--- src/rtl/div_sched_pkg.sv ---
// Shared types and default sizing for the iterative divide scheduler.
// Latency: n/a. Backpressure: n/a.
// Holds the FSM state encoding, default operand widths and counter width.
package div_sched_pkg;

    localparam int DW_DEF = 4;
    localparam int BW_DEF = 2;
    localparam int CNT_W  = $clog2(DW_DEF + 1);

    typedef enum logic [1:0] {
        ST_IDLE,
        ST_ITER,
        ST_FIX,
        ST_DONE
    } state_t;

endpackage

--- src/rtl/div_nr_step.sv ---
// One non-restoring division step on the shifted {P,Q} pair.
// Latency: combinational.
// Backpressure: none (pure function of its inputs).
module div_nr_step #(
    parameter int DW = 4,
    parameter int BW = 2
) (
    input  logic [BW+1:0] p_i,
    input  logic [DW-1:0] q_i,
    input  logic [BW-1:0] b_i,
    output logic [BW+1:0] p_o,
    output logic [DW-1:0] q_o
);

    logic [BW+2:0] p_ext;
    logic [BW+2:0] b_ext;
    logic [BW+2:0] sum;

    // A guard bit keeps the quotient bit correct when the shifted remainder
    // overflows P, which only happens for a zero divisor.
    always_comb begin
        p_ext = {p_i[BW+1], p_i, q_i[DW-1]};
        b_ext = {{3{1'b0}}, b_i};
        if (p_i[BW+1]) begin
            sum = p_ext + b_ext;
        end else begin
            sum = p_ext - b_ext;
        end
        p_o = sum[BW+1:0];
        q_o = {q_i[DW-2:0], ~sum[BW+2]};
    end

endmodule

--- src/rtl/div_sched.sv ---
// Two-requester round-robin scheduler around a shared iterative non-restoring divider.
// Latency: response DW+1 cycles after accept (1 for zero divisor with DIV_SCHED_DZ_EN).
// Backpressure: one divide in flight; requests wait while busy, response holds until rsp_ready.
module div_sched
    import div_sched_pkg::*;
#(
    parameter int DW = DW_DEF,
    parameter int BW = BW_DEF
) (
    input  logic          clk,
    input  logic          rst_n,
    input  logic          req0_valid,
    output logic          req0_ready,
    input  logic [DW-1:0] req0_a,
    input  logic [BW-1:0] req0_b,
    input  logic          req1_valid,
    output logic          req1_ready,
    input  logic [DW-1:0] req1_a,
    input  logic [BW-1:0] req1_b,
    output logic          rsp_valid,
    input  logic          rsp_ready,
    output logic          rsp_id,
    output logic [DW-1:0] rsp_quot,
    output logic [BW-1:0] rsp_rem,
    output logic          rsp_dz
);

    localparam int CW = $clog2(DW + 1);
    localparam int PW = BW + 2;

    state_t        state_q, state_d;
    logic [PW-1:0] p_q, p_d, step_p;
    logic [DW-1:0] q_q, q_d, step_q;
    logic [BW-1:0] b_q, b_d;
    logic [CW-1:0] cnt_q, cnt_d;
    logic          id_q, id_d;
    logic          last_q, last_d;
    logic          gnt0, gnt1;
    logic [DW-1:0] a_sel;
    logic [BW-1:0] b_sel;
`ifdef DIV_SCHED_DZ_EN
    logic          dz_q, dz_d;
`endif

    // Tie goes to the requester that was not granted last.
    always_comb begin
        gnt0  = req0_valid && (!req1_valid || last_q);
        gnt1  = req1_valid && (!req0_valid || !last_q);
        a_sel = gnt1 ? req1_a : req0_a;
        b_sel = gnt1 ? req1_b : req0_b;
    end

    assign req0_ready = rst_n && (state_q == ST_IDLE) && gnt0;
    assign req1_ready = rst_n && (state_q == ST_IDLE) && gnt1;

    div_nr_step #(
        .DW (DW),
        .BW (BW)
    ) u_step (
        .p_i (p_q),
        .q_i (q_q),
        .b_i (b_q),
        .p_o (step_p),
        .q_o (step_q)
    );

    always_comb begin
        state_d = state_q;
        p_d     = p_q;
        q_d     = q_q;
        b_d     = b_q;
        cnt_d   = cnt_q;
        id_d    = id_q;
        last_d  = last_q;
`ifdef DIV_SCHED_DZ_EN
        dz_d    = dz_q;
`endif
        case (state_q)
            ST_IDLE: begin
                if (gnt0 || gnt1) begin
                    id_d    = gnt1;
                    last_d  = gnt1;
                    q_d     = a_sel;
                    b_d     = b_sel;
                    p_d     = '0;
                    cnt_d   = '0;
                    state_d = ST_ITER;
`ifdef DIV_SCHED_DZ_EN
                    dz_d    = 1'b0;
                    if (b_sel == '0) begin
                        q_d     = '1;
                        p_d     = {{2{1'b0}}, a_sel[BW-1:0]};
                        dz_d    = 1'b1;
                        state_d = ST_DONE;
                    end
`endif
                end
            end
            ST_ITER: begin
                p_d   = step_p;
                q_d   = step_q;
                cnt_d = cnt_q + 1'b1;
                if (cnt_q == CW'(DW - 1)) begin
                    state_d = ST_FIX;
                end
            end
            ST_FIX: begin
                if (p_q[PW-1]) begin
                    p_d = p_q + {{2{1'b0}}, b_q};
                end
                state_d = ST_DONE;
            end
            ST_DONE: begin
                if (rsp_ready) begin
                    state_d = ST_IDLE;
                end
            end
            default: state_d = ST_IDLE;
        endcase
    end

    always_ff @(posedge clk or negedge rst_n) begin
        if (!rst_n) begin
            state_q <= ST_IDLE;
            p_q     <= '0;
            q_q     <= '0;
            b_q     <= '0;
            cnt_q   <= '0;
            id_q    <= 1'b0;
            last_q  <= 1'b1;
        end else begin
            state_q <= state_d;
            p_q     <= p_d;
            q_q     <= q_d;
            b_q     <= b_d;
            cnt_q   <= cnt_d;
            id_q    <= id_d;
            last_q  <= last_d;
        end
    end

`ifdef DIV_SCHED_DZ_EN
    always_ff @(posedge clk or negedge rst_n) begin
        if (!rst_n) begin
            dz_q <= 1'b0;
        end else begin
            dz_q <= dz_d;
        end
    end
    assign rsp_dz = dz_q;
`else
    assign rsp_dz = 1'b0;
`endif

    assign rsp_valid = (state_q == ST_DONE);
    assign rsp_id    = id_q;
    assign rsp_quot  = q_q;
    assign rsp_rem   = p_q[BW-1:0];

endmodule

--- config.mk ---
export PLATFORM = ihp-sg13g2
export DESIGN_NAME = div_sched
export DESIGN_NICKNAME = d
export VERILOG_FILES = /design/src/rtl/div_sched_pkg.sv /design/src/rtl/div_nr_step.sv /design/src/rtl/div_sched.sv
export SDC_FILE = /design/constraint.sdc
export NUM_CORES = 1
export LEC_CHECK = 0
export BUFFER_PORTS_ARGS = -buffer_cell sg13g2_buf_2
export CORE_MARGIN = 30
export CORE_UTILIZATION = 52
export CTS_BUF_LIST = sg13g2_buf_8
export CTS_CLUSTER_DIAMETER = 80
export DETAILED_ROUTE_END_ITERATION = 6
export GPL_ROUTABILITY_DRIVEN = 0
export PLACE_DENSITY = 0.79
export SYNTH_ARGS = -nofsm -noshare
export SYNTH_HDL_FRONTEND = slang
export SYNTH_SLANG_ARGS = --single-unit
--- constraint.sdc ---
create_clock -name clk -period 1 [get_ports clk]
set_input_delay 0.1 -clock clk [delete_from_list [all_inputs] [get_ports clk]]
set_output_delay 0.1 -clock clk [all_outputs]
set_load 0.1 [all_outputs]
After elaboration in Yosys (flattened, before gate mapping)
Cells that the tools add are included.

Register bits: 17. Bits of input ports: 17. Output and inout port bits: 11. Logic and storage cells: 54.

Add/subtract/negate cells: 4. Eq/ne operators: 8. Multiplexer cells: 14. Bitwise logic cells: 1. Reduce and logical (&&, ||, !) cells: 19.

Operator list (count): $mux 4 (4); $pmux 4 s3 (1); $mux 2 (4); $pmux 2 s4 (1); $pmux 4 s2 (1); $pmux 3 s2 (1); $reduce_and 2->1 (3); $reduce_and 3->1 (2); $add 5x2->5 (1); $logic_and 1x1->1 (5); $mux 5 (1); $sub 5x2->5 (1); $add 4x2->4 (1); $eq 2x2->1 const B (2); $ne 2x1->1 const B (2); $ne 2x2->1 const B (2); $add 3x1->3 const B (1); $eq 3x2->1 const B (1); $logic_not 1->1 (3); $logic_or 1x1->1 (3); $mux 3 (1); $reduce_bool 3->1 (1); $eq 2x1->1 const B (1); $logic_not 2->1 (1); 2 further kinds (2).

Longest topological paths before layout
Gate-level depths: netlist (run 1).

Depth in word-level cells: 6. Mapped depth: 6. Depth with buffers taken out: 5.

Modules after synthesis
Synthesis (run 1) repeated with hierarchy kept, for this count alone.

Cells, all modules: 156. Area, all modules: 2275.1 µm².

Modules (own cells, without submodules): div_sched (instances 1, cells an instance 120, area each 1886.8 µm², sequential area each 832.8 µm²); div_nr_step (instances 1, cells an instance 36, area each 388.2 µm², sequential area each 0.0 µm²).

Least setup slack after synthesis (run 1)
No wires, ideal clock.

Path type: register to register. From: reg q_q[3] (netlist: rsp_quot[3]). To: reg p_q[3]. Setup time: 126 ps. Arrival: 1078 ps. Data required time: 874 ps. Path slack: -204 ps. Stages on the path, launching flop included: 7. Buffers on the path: 1. Clock period less this slack: 1204 ps. Cell sequence: dfrbpq_1 buf_8 nand2b_1 a21oi_1 o21ai_1 a21oi_1 nand3b_1.

Longest elaborated chain between the ends: 3. Elaborated cells between the ends (all ways): 4. Classes of those cells: add/sub (2); mux (2).

RTL lines: start, declared (RTL line div_sched.sv:33) `logic [DW-1:0] q_q, q_d, step_q;`; start signal, assigned (RTL line div_sched.sv:134) `q_q <= q_d;`; $sub 5x2->5 or $add 5x2->5 (tied branches) (RTL line div_nr_step.sv:27, div_nr_step.sv:25); $mux 5 (*) (RTL line div_nr_step.sv:24) `if (p_i[BW+1]) begin`; $pmux 4 s3 (*) (RTL line div_sched.sv:78) `case (state_q)`; end signal, assigned (RTL line div_sched.sv:133) `p_q <= p_d;`; end, declared (RTL line div_sched.sv:32) `logic [PW-1:0] p_q, p_d, step_p;`.

Every way passes the cells marked *; elsewhere a longest branch is shown, timed or not. A chain may end at the register's enable or synchronous reset.

Final worst setup path (run 1)
From: reg state_q[1]. To: reg p_q[3].

Longest elaborated chain between the ends: 3. Elaborated cells between the ends (all ways): 7. Classes of those cells: eq/ne (3); mux (1); reduce/logical (3).

RTL lines: start, declared (RTL line div_sched.sv:31) `state_t state_q, state_d;`; start signal, assigned (RTL line div_sched.sv:132) `state_q <= state_d;`; $eq 2x2->1, or another cell as far along (RTL line div_sched.sv:78); $reduce_bool 3->1 (no line) or $ne 2x1->1 (tied branches); $reduce_and 2->1 (no line).

Parallel ways exist; a longest one is shown, timed or not.

==> impl_metrics.json, run 1 <==
{
  "syn_to_final_growth_pct": 22.2,
  "synth_nets": 170,
  "wirelength_um": 5320,
  "dieArea_um2": 16100,
  "finalHoldViolations": 0,
  "end_kind": "flop",
  "cp_num_buf_inv": 2,
  "cts_root_buf": "buf_8",
  "vias_per_cell": 6.29,
  "clk_latency_ns": 0.14,
  "fin_ws_ns": 0.0431,
  "ant_nets": 0,
  "ctsHoldBuffers": 0,
  "grt_pass1_vias": 1305,
  "criticalPathCategory": "flop to flop",
  "track_usage_pct": 4.58,
  "start_util_pct": 54.4,
  "crit_required_ns": 1.00,
  "path_cells": "buf_2, buf_1, a21o_2, and2_1, o21ai_1, nand3b_1",
  "drive_gt1_share_pct": 27.4,
  "yosys_warnings": 1,
  "crit_cells": 6,
  "layout.nets": 224,
  "via_count": 1308,
  "clockBufferDepth": 2,
  "power_mw": 4.61,
  "drv_fanout": 0,
  "drc": 0,
  "leakage_nw": 110,
  "hold_class": "input port to flop",
  "rrSetupSlack_ns": 0.04,
  "status": "finished clean",
  "detail_route.wl_per_cell_um": 25.6,
  "p_clk_share_pct": 12.7,
  "yosys-top-cells-area": "dfrbpq_1 (36%), o21ai_1 (8.6%), mux2_1 (4.7%)",
  "drtPass1Iterations": 4,
  "cp_max_fo": 7,
  "critPathSlowestCell": "dfrbpq_2",
  "rsz0062_at_grt": "true",
  "final.setup_skew_ns": 0.00256,
  "n_tap_cell": 0,
  "fin_area_um2": 2830,
  "htree_levels": 2,
  "drt_iter0_drc": 95,
  "synth_top_cell_by_area": "dfrbpq_1",
  "synth.distinct_cells": 30,
  "synth_flop_cell": "dfrbpq_1",
  "fillers": 211,
  "crit_start": "state_q[1]$_DFFE_PN0P_",
  "synth.avg_cell_area_um2": 15.1,
  "power_density_nw_per_um2": 1630,
  "critPathMaxStageDelay_ns": 0.19,
  "startpoint_type": "flop",
  "port_buffers": 26,
  "pre_cts_ws_ns": -0.00252,
  "cp.arrival_ns": 0.96,
  "yosys.cell_count.top_type": "o21ai_1",
  "synth_seq_cells": 17,
  "antenna_found_initial": 0,
  "synthTopCellsByCount": "o21ai_1 (22), dfrbpq_1 (17), nand2_1 (14)",
  "cts_buffers": 5,
  "netSwitchingFraction_pct": 41.2,
  "period_share_pct": 95.7,
  "critPathTopFamily": "compound AO/OA/AOI/OAI gates",
  "timing.rr.end": "p_q[3]$_DFFE_PN0P_",
  "hpwlAfterDp_um": 4180,
  "syn_area_um2": 2320,
  "r2r_start": "state_q[1]$_DFFE_PN0P_",
  "grt_max_degree": 9,
  "power_frac_seq_pct": 35.0,
  "finalSetupViolCount": 0,
  "clock-sinks": 17,
  "die_y_um": 127,
  "antenna_cells": 0,
  "max_freq_mhz": 1050,
  "dieWidth_um": 127,
  "ios": 28,
  "cts_tree": "built",
  "power.internal_mw": 2.71,
  "slew_headroom_pct": 91.3,
  "post_dp_cell_area_um2": 2580,
  "vdd_ir_drop_max_v": 0.0118,
  "endpoint": "p_q[3]$_DFFE_PN0P_",
  "reg2reg_depth": 6,
  "max-cap-violations": 0,
  "ys_seq_area_share_pct": 35.9,
  "worstMarginPinSlew_ns": 0.219,
  "layout_min_cycle_time_ns": 0.957,
  "grt_first_pass_wirelength_um": 8190,
  "synth_top_area_share_pct": 35.9,
  "syn_inst": 153,
  "coreArea_um2": 4260,
  "clk_pin_slew_ns": 0.03,
  "rows": 17,
  "grt_overflow": 0,
  "power_switching_mw": 1.90,
  "combPwrFrac_pct": 52.3,
  "drv_slew": 0
}
## sequential cells by signal (all words and copies together), names as in the netlist
name / flops
p_q: 4
rsp_quot: 4
cnt_q: 3
b_q: 2
state_q: 2
last_q: 1
rsp_id: 1
## power by group through the flow
stage | combinational (mW) | sequential, mW | clock [mW]
detailed placement | 2.19 | 1.63 | 0
floorplan | 1.65 | 1.84 | 0
global route | 2.59 | 1.65 | 0.617
CTS | 2.30 | 1.60 | 0.589
finish | 2.41 | 1.61 | 0.584
global placement | 2.11 | 1.61 | 0
## cell usage in the layout, fill, tap and decap left out, drive strengths merged, types with 6 or more instances in the layout
cell / instances
buf: 64
o21ai: 22
dfrbpq: 17
nand2: 14
inv: 11
a21oi: 11
nand2b: 10
nand3: 9
mux2: 6
xnor2: 6
and2: 6
nor2: 6
## repair_timing
item                                   CTS  global route
setup buffers                            5             5
endpoints found under the hold margin    0             0
pin swaps                                3             8
setup endpoints to repair                3             7
resized for setup                        5             9
## area by class of cell
class / count / area (um2) / share of cell area [%]
multi-input combinational: 115 / 1210 / 42.8
clock inverter: 3 / 16.3 / 0.577
inverter: 8 / 45.4 / 1.60
tie: 1 / 7.26 / 0.256
timing repair buffer: 59 / 590 / 20.8
sequential: 17 / 842 / 29.7
clock buffer: 5 / 118 / 4.17
## kinds of logic after synthesis
group | after synthesis | synth area share, %
other | 1 | 0.313
DFF | 17 | 35.9
and+or+nand+nor | 58 | 22.9
AOI/OAI and AO/OA | 44 | 19.4
muxes | 6 | 4.70
buffers and inverters | 20 | 12.4
xor gates and xnor gates | 7 | 4.39
## per-layer routing
| metal | vias to the layer above | global-route usage, % | routed length, um |
|---|---|---|---|
| Metal1 | 655 | - | - |
| Metal4 | 0 | 0 | 323 |
| Metal3 | 76 | 6.91 | 2200 |
| Metal5 | - | 0 | 0 |
| Metal2 | 577 | 12.0 | 2790 |
## how the worst min path moves through the flow
stage,start,to,slack (ns),cells past startpoint
2_1_floorplan,rst_n,b_q[0]$_DFFE_PN0P_,0.20,0
4_1_cts,req1_b[1],b_q[1]$_DFFE_PN0P_,0.13,3
6_report,req1_b[1],b_q[1]$_DFFE_PN0P_,0.14,3
3_5_place_dp,req1_b[1],b_q[1]$_DFFE_PN0P_,0.28,3
3_3_place_gp,req1_b[0],b_q[0]$_DFFE_PN0P_,0.27,3
5_1_grt,req1_b[1],b_q[1]$_DFFE_PN0P_,0.14,3
## metrics by stage
| stage | TNS, ns | std cells | util, % | hold slack [ns] |
|---|---|---|---|---|
| after floorplan | -0.0326 | 153 | - | 0.197 |
| after global placement | 0 | 191 | 60.6 | 0.272 |
| after detailed placement | -0.00252 | 191 | 60.6 | 0.281 |
| after CTS | 0 | 204 | 64.9 | 0.132 |
| after global routing | -0.0672 | 208 | 66.5 | 0.140 |
| final | 0 | 208 | 66.5 | 0.136 |
## worst register-to-register path, stage delays in order (launching register included)
cell and delay [ns]:
dfrbpq_2 0.19, buf_2 0.11, buf_1 0.10, a21o_2 0.17, and2_1 0.09, o21ai_1 0.05
nand3b_1 0.12
(Power assumes the default switching activity.)
==> run 2, diff against run 1 <==
--- a/config.mk
+++ b/config.mk
@@ -6,13 +6,15 @@
 export NUM_CORES = 1
 export LEC_CHECK = 0
 export BUFFER_PORTS_ARGS = -buffer_cell sg13g2_buf_2
+export CELL_PAD_IN_SITES_DETAIL_PLACEMENT = 1
+export CELL_PAD_IN_SITES_GLOBAL_PLACEMENT = 1
 export CORE_MARGIN = 30
-export CORE_UTILIZATION = 52
+export CORE_UTILIZATION = 40
 export CTS_BUF_LIST = sg13g2_buf_8
 export CTS_CLUSTER_DIAMETER = 80
 export DETAILED_ROUTE_END_ITERATION = 6
 export GPL_ROUTABILITY_DRIVEN = 0
-export PLACE_DENSITY = 0.79
+export PLACE_DENSITY_LB_ADDON = 0.1
 export SYNTH_ARGS = -nofsm -noshare
 export SYNTH_HDL_FRONTEND = slang
 export SYNTH_SLANG_ARGS = --single-unit
==> run 2 against run 1 <==
Effect of this change: power down 1.4%; flip-flop and latch count unchanged; first-iteration DRC count down 38%; clock skew down 0.00082 ns; sequential share of layout area up 0.21 points; global-route usage down 0.44 points; critical path depth down 1; fmax up 1.1%; setup slack better by 0.010 ns; non-clock buffer count down 3.
==> impl_metrics.json, run 2 (synthesis gave the netlist of run 1 again) <==
{
  "status": "finished clean",
  "critPathMaxStageDelay_ns": 0.21,
  "dieWidth_um": 136,
  "combPwrFrac_pct": 51.4,
  "clockBufferDepth": 2,
  "ios": 28,
  "final.setup_skew_ns": 0.00174,
  "drv_slew": 0,
  "drc": 0,
  "period_share_pct": 94.6,
  "p_clk_share_pct": 12.7,
  "rows": 20,
  "fillers": 407,
  "drv_fanout": 0,
  "netSwitchingFraction_pct": 41.0,
  "critPathSlowestCell": "dfrbpq_2",
  "power.internal_mw": 2.68,
  "power_switching_mw": 1.86,
  "power_frac_seq_pct": 35.9,
  "post_dp_cell_area_um2": 2570,
  "leakage_nw": 183,
  "fin_ws_ns": 0.0536,
  "wirelength_um": 5510,
  "htree_levels": 2,
  "dieArea_um2": 18500,
  "vdd_ir_drop_max_v": 0.0185,
  "layout_min_cycle_time_ns": 0.946,
  "layout.nets": 221,
  "clock-sinks": 17,
  "ant_nets": 0,
  "power_density_nw_per_um2": 1620,
  "cts_root_buf": "buf_8",
  "regArea_um2": 842,
  "start_util_pct": 40.4,
  "vias_per_cell": 5.96,
  "n_tap_cell": 0,
  "cp_max_fo": 6,
  "worstMarginPinSlew_ns": 0.244,
  "finalSetupViolCount": 0,
  "track_usage_pct": 4.14,
  "end_kind": "output pin",
  "pre_cts_ws_ns": -0.0121,
  "cts_buffers": 5,
  "final_cell_mix": "buf_2 (26), buf_1 (24), o21ai_1 (22)",
  "drive_gt1_share_pct": 26.8,
  "hold_class": "input port to flop",
  "startpoint_type": "flop",
  "criticalPathCategory": "flop to output pin",
  "drtPass1Iterations": 4,
  "syn_to_final_growth_pct": 21.3,
  "final_common_cell": "buf_2",
  "clk_latency_ns": 0.14,
  "cp.arrival_ns": 0.85,
  "max-cap-violations": 0,
  "crit_required_ns": 0.90,
  "grt_pass1_vias": 1291,
  "detail_route.wl_per_cell_um": 26.9,
  "cts_tree": "built",
  "antenna_cells": 0,
  "slew_headroom_pct": 90.3,
  "die_y_um": 136,
  "hpwlAfterDp_um": 4440,
  "fin_area_um2": 2810,
  "port_buffers": 26,
  "grt_max_degree": 9,
  "grt_overflow": 0,
  "antenna_found_initial": 0,
  "grt_first_pass_wirelength_um": 8360,
  "clk_pin_slew_ns": 0.03,
  "drt_iter0_drc": 59,
  "max_freq_mhz": 1060,
  "via_count": 1222,
  "coreArea_um2": 5730,
  "finalHoldViolations": 0,
  "ctsHoldBuffers": 0,
  "multi_input_area_um2": 1210,
  "path_cells": "nor2_2, nand2_2, a21oi_2, and2_2, buf_16"
}
## run 2: worst max-delay path: cells and delay by family, from the launching register on
kind,cells,cell delay (ns)
AO/OA/AOI/OAI,1,0.08
flip-flops,1,0.21
AND/OR/NAND/NOR,3,0.32
buffers and inverters,1,0.09
## run 2: worst paths after layout
check                      cells past startpoint                   start                 endpoint  slack, ns
setup reg to reg                               6      p_q[0]$_DFFE_PN0P_       p_q[2]$_DFFE_PN0P_       0.06
hold reg to reg                                2      rsp_id$_DFFE_PN0P_       rsp_id$_DFFE_PN0P_       0.29
max in group asynchronous                      2                   rst_n   state_q[1]$_DFFE_PN0P_       0.47
setup / recovery                               5  state_q[0]$_DFFE_PN0P_               req0_ready       0.05
min in group asynchronous                      1                   rst_n  rsp_quot[3]$_DFFE_PN0P_       0.21
hold / removal                                 3               req1_b[0]       b_q[0]$_DFFE_PN0P_       0.13
## run 2: timing repair
| item | in CTS | in global routing |
|---|---|---|
| pin swaps | 1 | 2 |
| endpoints found under the setup margin | 4 | 6 |
| setup buffers | 3 | 6 |
| gates cloned | 0 | 0 |
| resized for setup | 7 | 6 |
## run 2: through the flow
stage               power, mW  hold slack, ns  std cells  setup TNS, ns  utilization, %
floorplan                3.49           0.197        153        -0.0326               -
global placement         3.77           0.276        188              0            44.7
detailed placement       3.84           0.271        188        -0.0121            44.7
CTS                      4.49           0.121        199              0            47.8
global route             4.80           0.130        205       -0.00312            49.0
finish                   4.55           0.129        205              0            49.0
## run 2: cell type report
| cell class | instances | area share, % |
|---|---|---|
| timing repair buffer | 56 | 20.2 |
| sequential | 17 | 30.0 |
| tie | 1 | 0.258 |
| multi-input combinational | 115 | 43.2 |
| clock inverter | 3 | 0.581 |
| inverter | 8 | 1.61 |
| clock buffer | 5 | 4.20 |
## run 2: power by group through the flow
stage,sequential (mW),combinational [mW],clock (mW)
6_report,1.63,2.34,0.576
3_5_place_dp,1.63,2.21,0
2_1_floorplan,1.84,1.65,0
5_1_grt,1.67,2.53,0.607
3_3_place_gp,1.61,2.16,0
4_1_cts,1.64,2.26,0.588
## run 2: metal layers
layer   routed length [um]  GRT usage (%)  vias up  part of all wire (%)
Metal1                   -              -      644                     -
Metal2                2910           10.3      555                    53
Metal3                2510           6.72       23                    46
Metal4                  93              0        0                   1.7
Metal5                   0              0        -                     0
==> run 3, diff against run 2 <==
==> constraint.sdc (replaced) <==
create_clock -name clk -period 1 [get_ports clk]
set_input_delay 0.2 -clock clk [delete_from_list [all_inputs] [get_ports clk]]
set_output_delay 0.2 -clock clk [all_outputs]
set_load 0.1 [all_outputs]
==> run 3 against run 2 <==
Effect of this change: the flow now finishes with violations (setup timing); power up 2.2%; sequential share of layout area decreased by 0.51 points; register-to-register slack lost 0.04 ns; non-clock buffer count rose by 6; critical path type unchanged; critical endpoint unchanged; largest cell class unchanged.
==> impl_metrics.json, run 3 (synthesis gave the netlist of run 1 again) <==
{
  "status": "complete, but fails checks",
  "violations": "setup timing",
  "cts_tree": "built",
  "p_clk_share_pct": 13.0,
  "grt_pass1_vias": 1330,
  "wl_metal3_um": 2510,
  "hpwlAfterDp_um": 4300,
  "cts_root_buf": "buf_8",
  "detail_route.wl_per_cell_um": 26.6,
  "clk_latency_ns": 0.14,
  "drv_fanout": 0,
  "drc": 0,
  "coreArea_um2": 5730,
  "critPathTopFamily": "simple AND/OR/NAND/NOR gates",
  "rows": 20,
  "grt_overflow": 0,
  "antenna_cells": 0,
  "final_cell_mix": "buf_2 (29), buf_1 (27), o21ai_1 (22)",
  "drt_iter0_drc": 45,
  "grt_use_metal2_pct": 10.4,
  "ant_nets": 0,
  "final_common_cell": "buf_2",
  "top_usage_layer": "Metal2",
  "ios": 28,
  "critPathMaxStageDelay_ns": 0.20,
  "drtPass1Iterations": 4,
  "clockBufferDepth": 2,
  "combPwrFrac_pct": 51.6,
  "drv_slew": 0,
  "grtUsagemetal4_pct": 0.0509,
  "end_kind": "output pin",
  "n_tap_cell": 0,
  "ctsHoldBuffers": 0,
  "clock-sinks": 17,
  "wirelength_um": 5620,
  "final.setup_skew_ns": 0.00354,
  "power_density_nw_per_um2": 1620,
  "pre_cts_ws_ns": -0.0250,
  "fin_ws_ns": -0.00727,
  "layout.nets": 227,
  "htree_levels": 2,
  "rsz0062_at_grt": "true",
  "power_switching_mw": 1.91,
  "criticalPathCategory": "flop to output pin",
  "layout_min_cycle_time_ns": 1.01,
  "dieWidth_um": 136,
  "netSwitchingFraction_pct": 41.1,
  "clk_pin_slew_ns": 0.03,
  "startpoint_type": "flop",
  "start_util_pct": 40.4,
  "crit_required_ns": 0.80,
  "cp_max_fo": 4,
  "path_cells": "nor2_2, nand2_2, a21oi_2, and2_2, buf_16",
  "cp_num_buf_inv": 1,
  "wl_metal4_um": 134,
  "power.internal_mw": 2.74,
  "power_mw": 4.64,
  "finalHoldViolations": 0,
  "antenna_found_initial": 0,
  "critPathSlowestCell": "dfrbpq_2",
  "port_buffers": 26,
  "dieArea_um2": 18500,
  "max_freq_mhz": 993,
  "period_share_pct": 101,
  "die_y_um": 136,
  "cp.arrival_ns": 0.81,
  "via_count": 1273,
  "hold_class": "input port to flop",
  "drt-metal2-wl_um": 2970,
  "grt_first_pass_wirelength_um": 8470,
  "cts_buffers": 5,
  "slew_headroom_pct": 90.0,
  "grt_use_metal3_pct": 6.80,
  "vdd_ir_drop_max_v": 0.00812,
  "grt_max_degree": 9,
  "worstMarginPinSlew_ns": 0.250,
  "leakage_nw": 175,
  "post-route-util_pct": 50.0,
  "drive_gt1_share_pct": 27.5,
  "finalSetupViolCount": 2,
  "vias_per_cell": 6.03,
  "max-cap-violations": 0,
  "track_usage_pct": 4.20,
  "syn_to_final_growth_pct": 23.6,
  "power_frac_seq_pct": 35.4
}
## run 3: per-stage QoR
step | hold WS, ns | setup TNS (ns) | instance area [um2] | instances
finish | 0.225 | -0.00829 | 2860 | 211
global route | 0.230 | -0.103 | 2860 | 211
CTS | 0.220 | -0.0318 | 2770 | 204
detailed placement | 0.285 | -0.0389 | 2600 | 195
global placement | 0.278 | -0.00610 | 2600 | 195
floorplan | 0.282 | -0.0380 | 2320 | 153
## run 3: path summary, 6_finish.rpt
| check | start | to | slack, ns | cells past startpoint |
|---|---|---|---|---|
| min in group asynchronous | rst_n | rsp_quot[2]$_DFFE_PN0P_ | 0.29 | 1 |
| setup / recovery | state_q[0]$_DFFE_PN0P_ | req0_ready | -0.007 | 5 |
| setup reg to reg | p_q[0]$_DFFE_PN0P_ | rsp_quot[0]$_DFFE_PN0P_ | 0.02 | 5 |
| max in group asynchronous | rst_n | state_q[1]$_DFFE_PN0P_ | 0.39 | 2 |
| hold / removal | req1_b[0] | b_q[0]$_DFFE_PN0P_ | 0.23 | 3 |
| hold reg to reg | rsp_id$_DFFE_PN0P_ | rsp_id$_DFFE_PN0P_ | 0.29 | 2 |
## run 3: worst register-to-register path, delay by kind of cell (launching register included)
family	cells	stage delay, ns
compound gates	5	0.62
flops	1	0.22
## run 3: cell type report
class / count / area [um2]
tie: 1 / 7.26
inverter: 8 / 45.4
clock inverter: 3 / 16.3
fill: 421 / 2870
multi-input combinational: 115 / 1210
sequential: 17 / 844
timing repair buffer: 62 / 626
clock buffer: 5 / 118
## run 3: repair_timing
action / in CTS / in global routing
setup buffers: 1 / 7
setup endpoints to repair: 6 / 9
pin swaps: 2 / 7
resized for setup: 7 / 11
## run 3: metal layers
layer | up-vias | share of wire (%)
Metal5 | - | 0
Metal4 | 0 | 2.4
Metal1 | 655 | -
Metal3 | 23 | 45
Metal2 | 595 | 53
## run 3: power by group through the flow
stage          Clock [mW]  Sequential, mW  Combinational, mW
2_1_floorplan           0            1.84               1.64
3_3_place_gp            0            1.60               2.19
3_5_place_dp            0            1.62               2.22
4_1_cts             0.611            1.62               2.28
5_1_grt             0.647            1.68               2.60
6_report            0.605            1.64               2.40
